--- src/rtl/uart_rx_fabric.sv ---
// 8N1 UART receiver for the MSS UART transmit line: 2-flop synchronizer,
// mid-bit sampling FSM and a single-entry valid/ready output register.
module uart_rx_fabric #(
   parameter int CLKS_PER_BIT = 434
) (
   input  logic       CLK,
   input  logic       RESET,
   input  logic       MMUART_0_TXD,
   output logic [7:0] RX_DATA,
   output logic       RX_VALID,
   input  logic       RX_READY,
   output logic       FRAME_ERR,
   output logic       OVERRUN
);

   localparam logic [15:0] HALF_LAST = 16'(CLKS_PER_BIT / 2 - 1);
   localparam logic [15:0] BIT_LAST  = 16'(CLKS_PER_BIT - 1);

   typedef enum logic [2:0] {IDLE, START, DATA, STOP, BREAK} state_t;

   state_t      state_q, state_d;
   logic [15:0] timer_q, timer_d;
   logic [2:0]  idx_q, idx_d;
   logic [7:0]  shift_q, shift_d;
   logic [7:0]  rx_data_q, rx_data_d;
   logic        rx_valid_q, rx_valid_d;
   logic        frame_err_q, frame_err_d;
   logic        overrun_q, overrun_d;
   logic        stop_ok;
   logic        rxd_p0, rxd_p1;
   logic        rxd_s;

   // synchronizer stage: idle-high so reset never looks like a start bit
   always_ff @(posedge CLK) begin
      if (RESET) begin
         rxd_p0 <= 1'b1;
         rxd_p1 <= 1'b1;
      end else begin
         rxd_p0 <= MMUART_0_TXD;
         rxd_p1 <= rxd_p0;
      end
   end

   assign rxd_s = rxd_p1;

   always_comb begin
      state_d     = state_q;
      timer_d     = timer_q;
      idx_d       = idx_q;
      shift_d     = shift_q;
      stop_ok     = 1'b0;
      frame_err_d = 1'b0;
      case (state_q)
         IDLE: begin
            if (!rxd_s) begin
               state_d = START;
               timer_d = 16'd0;
            end
         end
         START: begin
            if (timer_q == HALF_LAST) begin
               timer_d = 16'd0;
               idx_d   = 3'd0;
               state_d = rxd_s ? IDLE : DATA;
            end else begin
               timer_d = timer_q + 16'd1;
            end
         end
         DATA: begin
            if (timer_q == BIT_LAST) begin
               timer_d        = 16'd0;
               shift_d[idx_q] = rxd_s;
               if (idx_q == 3'd7) state_d = STOP;
               else               idx_d   = idx_q + 3'd1;
            end else begin
               timer_d = timer_q + 16'd1;
            end
         end
         STOP: begin
            if (timer_q == BIT_LAST) begin
               timer_d = 16'd0;
               if (rxd_s) begin
                  stop_ok = 1'b1;
                  state_d = IDLE;
               end else begin
                  frame_err_d = 1'b1;
                  state_d     = BREAK;
               end
            end else begin
               timer_d = timer_q + 16'd1;
            end
         end
         BREAK: begin
            if (rxd_s) state_d = IDLE;
         end
         default: state_d = IDLE;
      endcase
   end

   // A transfer frees the register in the same cycle a new byte may land in it
   always_comb begin
      rx_data_d  = rx_data_q;
      rx_valid_d = rx_valid_q;
      overrun_d  = 1'b0;
      if (rx_valid_q && RX_READY) rx_valid_d = 1'b0;
      if (stop_ok) begin
         if (!rx_valid_q || RX_READY) begin
            rx_data_d  = shift_q;
            rx_valid_d = 1'b1;
         end else begin
            overrun_d = 1'b1;
         end
      end
   end

   always_ff @(posedge CLK) begin
      if (RESET) begin
         state_q     <= IDLE;
         timer_q     <= 16'd0;
         idx_q       <= 3'd0;
         shift_q     <= 8'h00;
         rx_data_q   <= 8'h00;
         rx_valid_q  <= 1'b0;
         frame_err_q <= 1'b0;
         overrun_q   <= 1'b0;
      end else begin
         state_q     <= state_d;
         timer_q     <= timer_d;
         idx_q       <= idx_d;
         shift_q     <= shift_d;
         rx_data_q   <= rx_data_d;
         rx_valid_q  <= rx_valid_d;
         frame_err_q <= frame_err_d;
         overrun_q   <= overrun_d;
      end
   end

   assign RX_DATA   = rx_data_q;
   assign RX_VALID  = rx_valid_q;
   assign FRAME_ERR = frame_err_q;
   assign OVERRUN   = overrun_q;

endmodule
--- config.mk ---
export PLATFORM = ihp-sg13g2
export DESIGN_NAME = uart_rx_fabric
export DESIGN_NICKNAME = d
export VERILOG_FILES = /design/src/rtl/uart_rx_fabric.sv
export SDC_FILE = /design/constraint.sdc
export NUM_CORES = 1
export LEC_CHECK = 0
export ABC_AREA = 1
export BUFFER_PORTS_ARGS = -buffer_cell sg13g2_buf_2
export CAP_MARGIN = 30
export CORE_MARGIN = 22
export CORE_UTILIZATION = 55
export CTS_CLUSTER_SIZE = 8
export DETAILED_ROUTE_END_ITERATION = 8
export PLACE_DENSITY = 0.72
export SLEW_MARGIN = 5
export SYNTH_ARGS = -nofsm -noshare
export SYNTH_HDL_FRONTEND = slang
export SYNTH_SLANG_ARGS = --single-unit
--- constraint.sdc ---
create_clock -name CLK -period 1.9 [get_ports CLK]
set_clock_uncertainty 0.2 [all_clocks]
set_input_delay 0.095 -clock CLK [delete_from_list [all_inputs] [get_ports CLK]]
set_output_delay 0.095 -clock CLK [all_outputs]
set_load 0.1 [all_outputs]
==> results of run 1 <==
==> layer usage <==
layer / up-vias / share of wire
Metal1: 1131 / -
Metal2: 875 / 0.50
Metal3: 22 / 0.49
Metal4: 2 / 0.013
Metal5: - / 0.0012
==> logic make-up (layout without fill, tap and decap cells) <==
kind of cell	after synthesis	after routing	synth area share
simple gates	194	194	0.381
other cells	1	43	0.00170
flops	43	43	0.494
compound gates	30	30	0.0639
buf+inv	40	73	0.0596
==> state kept, by name (all words and copies together) (netlist names) <==
signal	cells
shift_q	8
RX_VALID	1
rxd_p1	1
timer_q	16
FRAME_ERR	1
idx_q	3
RX_DATA	8
OVERRUN	1
state_q	3
rxd_p0	1
==> cells in the mapped netlist, types with 2 or more instances <==
| cell type | count | area [µm²] |
|---|---|---|
| a21oi_1 | 21 | 191 |
| and2_1 | 3 | 27.2 |
| and3_1 | 2 | 25.4 |
| buf_1 | 4 | 29.0 |
| buf_2 | 2 | 18.1 |
| dfrbpq_1 | 43 | 2110 |
| inv_1 | 28 | 152 |
| inv_2 | 4 | 29.0 |
| nand2_1 | 52 | 377 |
| nand2b_1 | 6 | 54.4 |
| nand3_1 | 14 | 127 |
| nor2_1 | 54 | 392 |
| nor2_2 | 6 | 65.3 |
| nor2b_1 | 13 | 118 |
| nor3_1 | 35 | 318 |
| nor3_2 | 3 | 49.0 |
| nor4_1 | 2 | 21.8 |
| o21ai_1 | 9 | 81.6 |
==> power breakdown <==
part	switching, W	internal, W
clock	0.000203	0.000182
sequential	0.0000236	0.00128
combinational	0.000269	0.000120
total	0.000496	0.00158
==> through the flow <==
| stage | cell area (µm²) | std cells |
|---|---|---|
| after floorplan | 4570 | 350 |
| after global placement | 4690 | 365 |
| after detailed placement | 4690 | 365 |
| after CTS | 4910 | 383 |
| after global routing | 4910 | 383 |
| final | 4910 | 383 |
==> final cells by class <==
class | count | area, µm² | share of cell area
Sequential cell | 43 | 2110 | 0.429
Clock buffer | 9 | 131 | 0.0266
Multi-Input combinational cell | 224 | 1890 | 0.386
Clock inverter | 5 | 27.2 | 0.00554
Inverter | 33 | 192 | 0.0391
Tie cell | 43 | 312 | 0.0635
Timing Repair Buffer | 26 | 250 | 0.0510
==> worst paths after layout <==
check | from | endpoint | slack, ps | cells past startpoint
max reg2reg | timer_q[5]$_SDFFE_PP0P_ | RX_DATA[6]$_SDFFE_PP0P_ | 250 | 9
min reg2reg | rxd_p0$_SDFF_PP1_ | rxd_p1$_SDFF_PP1_ | 80 | 1
max | timer_q[5]$_SDFFE_PP0P_ | RX_DATA[6]$_SDFFE_PP0P_ | 250 | 9
min | rxd_p0$_SDFF_PP1_ | rxd_p1$_SDFF_PP1_ | 80 | 1
==> impl_metrics.py, run 1 <==
metrics = {
    "clocking": {
        "cts-resized-gates": 0,
        "postCtsHoldBufs": 4,
        "clk_pin_slew_ps": 40,
        "clock_path_buffers": 2,
        "post-cts-setup-buffer-count": 0,
        "numCtsBuffers": 9,
        "numClockSinks": 43,
        "htree_levels": 3,
        "cts_root_buf": "buf_4",
        "clock_latency_ps": 230,
        "cts_tree": "done",
    },
    "finish": {
        "finalNetCount": 384,
        "syn2layout_area_growth_pct": 15.3,
        "final_common_cell": "nor2_1",
        "final.fill_count": 424,
        "finish.utilization": 0.643,
        "drive_gt1_frac": 0.102,
        "final_cell_mix": "54 x nor2_1, 52 x nand2_1, 43 x dfrbpq_1, 43 x tiehi, 35 x nor3_1",
        "antenna_cells": 0,
    },
    "sta": {
        "finalSetupViolCount": 0,
        "fin_crit_ps": 1650,
        "relSlewSlack": 0.859,
        "max_clock_freq_mhz": 605,
        "worst_slack_ps": 246,
        "rsz0062_at_grt": "false",
        "drv_fanout": 0,
        "tns_ps": 0,
        "period_share": 0.871,
        "tightest_slew_ps": 353,
        "final-hold-violation-count": 0,
        "hold_ws_ps": 82.1,
        "slew_violations": 0,
    },
    "die": {
        "die_y_um": 132,
        "tapCellCount": 0,
        "dieArea_mm2": 0.0174,
        "core-area_mm2": 0.00764,
        "ios": 15,
        "die_w_um": 132,
        "core.rowCount": 23,
        "start_util": 0.558,
    },
    "critical_path": {
        "worstPathArrival_ps": 1550,
        "critPathLaunchType": "flip-flop",
        "required_ps": 1790,
        "worst-path-buf-inv": 2,
        "slowest_delay_ps": 240,
        "critical-path-slowest-cell": "dfrbpq_1",
        "crit_fanout": 8,
        "critPathKind": "reg -> reg",
        "crit_chain": "nand2_1 -> nand2b_1 -> nor3_1 -> nand2_1 -> inv_2 -> nand3_1 -> buf_1 -> nor2b_1 -> nor3_1",
        "critPathTopFamily": "simple AND/OR/NAND/NOR gates",
        "critPathCaptureType": "flip-flop",
    },
    "detailed_routing": {
        "firstDrtPassIters": 4,
        "num_vias": 2030,
        "routed_wl_um": 6620,
        "vias_per_cell": 5.30,
        "wl_per_cell_um": 17.3,
        "drc_errors": 0,
        "dr_wl_metal3_um": 3220,
        "antenna_left": 0,
        "dr_wl_metal4_um": 89,
        "drt-metal2-wl_um": 3300,
        "drt_iter0_markers": 97,
    },
    "logic_synthesis": {
        "synth_seq_cells": 43,
        "synth.avg_cell_area_um2": 13.8,
        "synth_cell_types": 25,
        "synth_area_mm2": 0.00426,
        "ys.flop_type": "dfrbpq_1",
        "netlist_instances": 308,
        "yosysSeqAreaShare": 0.494,
        "ys_warn_count": 1,
    },
    "global_routing": {
        "grt_overflow": 0,
        "metal2_usage": 0.138,
        "grt_use_metal3": 0.0955,
        "grt_pass1_wl_um": 11400,
        "grt_pass1_vias": 2131,
        "grtUsageTotal": 0.0571,
        "top_usage_layer": "Metal2",
        "antenna_found_initial": 0,
        "grt_use_metal4": 0,
        "grt_start_max_net_pins": 9,
    },
    "place": {
        "pre_cts_ws_ps": 262,
        "portBuffers": 14,
        "dpl.hpwl_um": 5240,
        "gp_congestion": 0.505,
    },
    "pwr": {
        "leakage_nw": 183,
        "total_power_w": 0.00207,
        "p_per_area_mw_per_mm2": 422,
        "ir_drop_v": 0.00362,
    },
    "job": {
        "cap_viol_max_count": 0,
    },
    "outcome": {
        "status": "finished, final reports clean",
    },
    "worst_hold_path": {
        "hold_path.class": "reg -> reg",
    },
}
Power figures use the tool's default switching activity.
==> run 2: changes to the inputs <==
Settings changed: CORE_ASPECT_RATIO set to 0.9, CORE_UTILIZATION 55 to 60, PLACE_DENSITY 0.72 to 0.78.
==> impl_metrics.py, run 2 (synthesis results as in run 1) <==
metrics = {
    "critical_path": {
        "worstPathArrival_ps": 1460,
        "regToRegStartpoint": "timer_q[0]$_SDFFE_PP0P_",
        "critPathCaptureType": "flip-flop",
        "rr_worst_depth": 8,
        "reg2reg_to": "shift_q[3]$_SDFFE_PP0P_",
        "critPathCapture": "shift_q[3]$_SDFFE_PP0P_",
        "critPathKind": "reg -> reg",
        "r2r_setup_slack_ps": 330,
        "crit_fanout": 6,
        "crit_path_start": "timer_q[0]$_SDFFE_PP0P_",
        "required_ps": 1790,
        "critPathLaunchType": "flip-flop",
    },
    "place": {
        "portBuffers": 14,
        "dpl.cell_count": 365,
        "dpl-instance-area_mm2": 0.00469,
        "dpl.hpwl_um": 5370,
        "gp_congestion": 0.531,
    },
    "global_routing": {
        "grt_pass1_wl_um": 11200,
        "metal2_usage": 0.137,
        "grt_use_metal4": 0,
        "top_usage_layer": "Metal2",
        "grt_use_metal3": 0.104,
        "grt_pass1_vias": 2034,
        "grt_overflow": 0,
        "grtUsageTotal": 0.0595,
        "grt_start_max_net_pins": 9,
        "antenna_found_initial": 0,
    },
    "die": {
        "ios": 15,
        "dieArea_mm2": 0.0165,
        "die_y_um": 124,
        "core.rowCount": 20,
        "tapCellCount": 0,
        "start_util": 0.638,
        "core-area_mm2": 0.00668,
        "die_w_um": 133,
    },
    "clocking": {
        "htree_levels": 3,
        "cts_root_buf": "buf_4",
        "clk_pin_slew_ps": 50,
        "numClockSinks": 43,
        "cts-resized-gates": 0,
        "post-cts-setup-buffer-count": 0,
        "numCtsBuffers": 9,
        "clock_path_buffers": 2,
        "clock_latency_ps": 230,
        "cts_tree": "done",
    },
    "finish": {
        "finish.utilization": 0.733,
        "final_common_cell": "nor2_1",
        "stdcell_count": 382,
        "final_cell_mix": "54 x nor2_1, 52 x nand2_1, 43 x dfrbpq_1, 43 x tiehi, 35 x nor3_1",
        "fin_area_mm2": 0.00490,
        "largest_reg_flops": 16,
        "regMostFlops": "timer_q",
        "drive_gt1_frac": 0.102,
        "syn2layout_area_growth_pct": 14.9,
        "antenna_cells": 0,
        "final.fill_count": 335,
        "finalNetCount": 383,
    },
    "job": {
        "cap_viol_max_count": 0,
    },
    "pwr": {
        "p_per_area_mw_per_mm2": 425,
        "switchingPower_w": 0.000505,
        "pwr-share-comb": 0.192,
        "clockPowerShare": 0.182,
        "ir_drop_v": 0.00599,
        "p_int_w": 0.00158,
        "power_switching_share": 0.243,
        "leakage_nw": 127,
        "pwr-share-seq": 0.626,
    },
    "sta": {
        "slew_violations": 0,
        "finalSetupViolCount": 0,
        "tns_ps": 0,
        "relSlewSlack": 0.886,
        "drv_fanout": 0,
        "final-hold-violation-count": 0,
        "max_clock_freq_mhz": 638,
        "fin_crit_ps": 1570,
        "rsz0062_at_grt": "false",
        "tightest_slew_ps": 286,
        "period_share": 0.824,
    },
    "detailed_routing": {
        "drt_iter0_markers": 44,
        "num_vias": 2044,
        "wl_per_cell_um": 17.8,
        "drc_errors": 0,
        "antenna_left": 0,
        "vias_per_cell": 5.35,
        "firstDrtPassIters": 4,
        "routed_wl_um": 6780,
    },
    "worst_hold_path": {
        "hold_path.class": "reg -> reg",
    },
    "outcome": {
        "status": "finished, final reports clean",
    },
}
==> run 2: per-layer routing <==
layer / share of wire / routed length [µm]
Metal2: 0.49 / 3300
Metal3: 0.48 / 3270
Metal4: 0.027 / 185
Metal5: 0.0052 / 35
==> run 2: power by group through the flow <==
stage	registers [W]	logic (W)	clock network, W
final	0.00130	0.000400	0.000379
after floorplan	0.00131	0.000305	0
after CTS	0.00130	0.000393	0.000393
after detailed placement	0.00132	0.000388	0
after global placement	0.00131	0.000382	0
after global routing	0.00130	0.000448	0.000430
==> run 2: what timing repair did <==
| action | 4_1_cts | 5_1_grt |
|---|---|---|
| endpoints found under the hold margin | 11 | 0 |
| hold buffers | 3 | 0 |
| setup endpoints to repair | 0 | 0 |
==> run 2: how the worst min path moves through the flow <==
stage,start,to,slack (ps),cells after the start
finish,rxd_p0$_SDFF_PP1_,rxd_p1$_SDFF_PP1_,80,1
global route,rxd_p0$_SDFF_PP1_,rxd_p1$_SDFF_PP1_,90,1
detailed placement,RESET,timer_q[6]$_SDFFE_PP0P_,50,2
CTS,rxd_p0$_SDFF_PP1_,rxd_p1$_SDFF_PP1_,80,1
floorplan,MMUART_0_TXD,rxd_p0$_SDFF_PP1_,-8,1
global placement,RESET,timer_q[6]$_SDFFE_PP0P_,60,2
==> run 2: critical path: stages, from the launching register on <==
cell,delay [ps]
dfrbpq_1,240
inv_2,70
nor2_2,50
nand2_1,90
nor2_2,70
nand3_1,250
nor3_2,240
a21oi_1,110
nor2_1,100
==> run 2: stage by stage <==
step | worst slack [ps] | hold WS [ps] | power [W]
floorplan | 565 | -8.25 | 0.00161
global placement | 432 | 56.5 | 0.00170
detailed placement | 405 | 54.1 | 0.00170
CTS | 378 | 78.7 | 0.00209
global route | 231 | 90.7 | 0.00218
finish | 334 | 76.8 | 0.00208
==> run 2: final cells by class <==
type | count | area (µm²) | area share
Clock buffer | 9 | 131 | 0.0267
Sequential cell | 43 | 2110 | 0.430
Clock inverter | 5 | 27.2 | 0.00556
Timing Repair Buffer | 25 | 234 | 0.0478
Multi-Input combinational cell | 224 | 1890 | 0.387
Inverter | 33 | 192 | 0.0393
Tie cell | 43 | 312 | 0.0637
==> run 3: changes to the inputs <==
Settings changed: CORE_UTILIZATION 60 to 54, PLACE_DENSITY 0.78 to 0.74.
Clock period 1.9 ns to 1.4 ns, I/O delays scaled along.
==> impl_metrics.py, run 3 (synthesis results as in run 1) <==
metrics = {
    "pwr": {
        "clockPowerShare": 0.174,
        "leakage_nw": 164,
        "pwr-share-comb": 0.232,
        "p_per_area_mw_per_mm2": 550,
        "total_power_w": 0.00298,
        "p_int_w": 0.00223,
        "pwr-share-seq": 0.594,
        "ir_drop_v": 0.00677,
        "switchingPower_w": 0.000754,
        "power_switching_share": 0.253,
    },
    "detailed_routing": {
        "wl_per_cell_um": 17.3,
        "drt_iter0_markers": 120,
        "drc_errors": 0,
        "vias_per_cell": 5.20,
        "antenna_left": 0,
        "routed_wl_um": 7360,
        "num_vias": 2203,
        "firstDrtPassIters": 4,
    },
    "critical_path": {
        "rr_worst_depth": 11,
        "r2r_setup_slack_ps": 20,
        "critPathLaunchType": "flip-flop",
        "critPathKind": "reg -> reg",
        "critPathCaptureType": "flip-flop",
        "regToRegStartpoint": "timer_q[2]$_SDFFE_PP0P_",
        "crit_fanout": 6,
        "required_ps": 1300,
        "worstPathArrival_ps": 1280,
        "reg2reg_to": "state_q[2]$_SDFFE_PP0P_",
    },
    "die": {
        "tapCellCount": 0,
        "die_y_um": 128,
        "ios": 15,
        "core-area_mm2": 0.00774,
        "die_w_um": 138,
        "core.rowCount": 22,
        "start_util": 0.550,
        "dieArea_mm2": 0.0177,
    },
    "worst_hold_path": {
        "min_from": "rxd_p0$_SDFF_PP1_",
        "hold-path-cell-count": 1,
        "hold_path.class": "reg -> reg",
        "whs_endpoint": "rxd_p1$_SDFF_PP1_",
    },
    "finish": {
        "largest_reg_flops": 16,
        "final.fill_count": 406,
        "multi_input_area_mm2": 0.00205,
        "final_common_cell": "tiehi",
        "antenna_cells": 0,
        "fin_area_mm2": 0.00542,
        "final_cell_mix": "43 x tiehi, 41 x nand2_1, 41 x nor2_1",
        "regMostFlops": "timer_q",
        "seqCellArea_mm2": 0.00212,
        "syn2layout_area_growth_pct": 27.1,
        "stdcell_count": 424,
        "finalNetCount": 425,
        "drive_gt1_frac": 0.215,
    },
    "sta": {
        "final-hold-violation-count": 0,
        "tns_ps": 0,
        "tightest_slew_ps": 230,
        "finalSetupViolCount": 0,
        "relSlewSlack": 0.908,
        "fin_crit_ps": 1380,
        "drv_fanout": 0,
        "max_clock_freq_mhz": 724,
        "rsz0062_at_grt": "true",
        "slew_violations": 0,
        "period_share": 0.987,
    },
    "place": {
        "dpl.cell_count": 394,
        "gp_congestion": 0.505,
        "dpl.hpwl_um": 5390,
        "portBuffers": 14,
        "dpl-instance-area_mm2": 0.00492,
    },
    "global_routing": {
        "grtUsageTotal": 0.0556,
        "grt_pass1_wl_um": 11300,
        "antenna_found_initial": 0,
        "grt_pass1_vias": 2127,
        "grt_overflow": 0,
        "grt_start_max_net_pins": 9,
    },
    "clocking": {
        "clock_latency_ps": 230,
        "cts_root_buf": "buf_4",
        "clock_path_buffers": 2,
        "cts_tree": "done",
        "clk_pin_slew_ps": 50,
        "numCtsBuffers": 9,
        "htree_levels": 3,
        "numClockSinks": 43,
    },
    "outcome": {
        "status": "finished, final reports clean",
    },
    "job": {
        "cap_viol_max_count": 0,
    },
}
[run 3: cell types whose count changed in the layout (fill, tap and decap cells not counted), sizes merged]
cell / previous run / this run
buf: 31 / 73
[run 3: metrics by stage]
step / setup WS, ps / hold slack [ps] / utilization
after detailed placement: 9.45 / 33.7 / 0.635
after global routing: -82.6 / 84.3 / 0.700
after global placement: 40.6 / 32.1 / 0.635
after floorplan: 64.6 / -33.2 / -
after CTS: 4.38 / 70.8 / 0.664
final: 17.9 / 70.1 / 0.700
[run 3: power groups by stage]
stage	Combinational [W]	Sequential (W)	Clock (W)
6_report	0.000691	0.00177	0.000518
5_1_grt	0.000773	0.00177	0.000583
3_3_place_gp	0.000572	0.00178	0
2_1_floorplan	0.000414	0.00178	0
3_5_place_dp	0.000580	0.00178	0
4_1_cts	0.000589	0.00176	0.000546
[run 3: worst max-delay path, cell delays in order (launching register included)]
cell	delay, ps
dfrbpq_2	200
inv_4	30
nand3b_1	100
buf_2	110
nor2_2	40
nand3_1	80
buf_4	110
nand2_2	40
nand2_2	50
nor2_2	110
nand2b_1	90
a21oi_2	90
[run 3: repair_timing]
action,in CTS,in global routing
hold endpoints to repair,11,0
hold buffers,3,0
endpoints found under the setup margin,2,36
setup buffers,2,11
resized for setup,0,48
pin swaps,1,12
[run 3: metal layers]
layer	global-route usage	up-vias	wire length (µm)
Metal2	0.132	956	3730
Metal5	0	-	0
Metal4	0.000277	0	168
Metal1	-	1206	-
Metal3	0.0954	41	3460
[run 3: how the worst max path moves through the flow]
stage / start / end / slack, ps / depth (start not counted)
2_1_floorplan: timer_q[5]$_SDFFE_PP0P_ / RX_DATA[5]$_SDFFE_PP0P_ / 60 / 10
3_3_place_gp: timer_q[0]$_SDFFE_PP0P_ / RX_DATA[7]$_SDFFE_PP0P_ / 40 / 11
3_5_place_dp: timer_q[2]$_SDFFE_PP0P_ / RX_DATA[7]$_SDFFE_PP0P_ / 9 / 10
4_1_cts: timer_q[0]$_SDFFE_PP0P_ / RX_DATA[7]$_SDFFE_PP0P_ / 4 / 11
5_1_grt: timer_q[9]$_SDFFE_PP0P_ / shift_q[6]$_SDFFE_PP0P_ / -80 / 9
6_report: timer_q[2]$_SDFFE_PP0P_ / state_q[2]$_SDFFE_PP0P_ / 20 / 11
[run 3: cell type report]
| class | instances | share of cell area |
|---|---|---|
| multi-input cells | 224 | 0.378 |
| clock inverters | 5 | 0.00502 |
| tie cells | 43 | 0.0576 |
| flip-flops and latches | 43 | 0.391 |
| inverters | 33 | 0.0358 |
| repair buffers | 67 | 0.109 |
| clock buffers | 9 | 0.0241 |
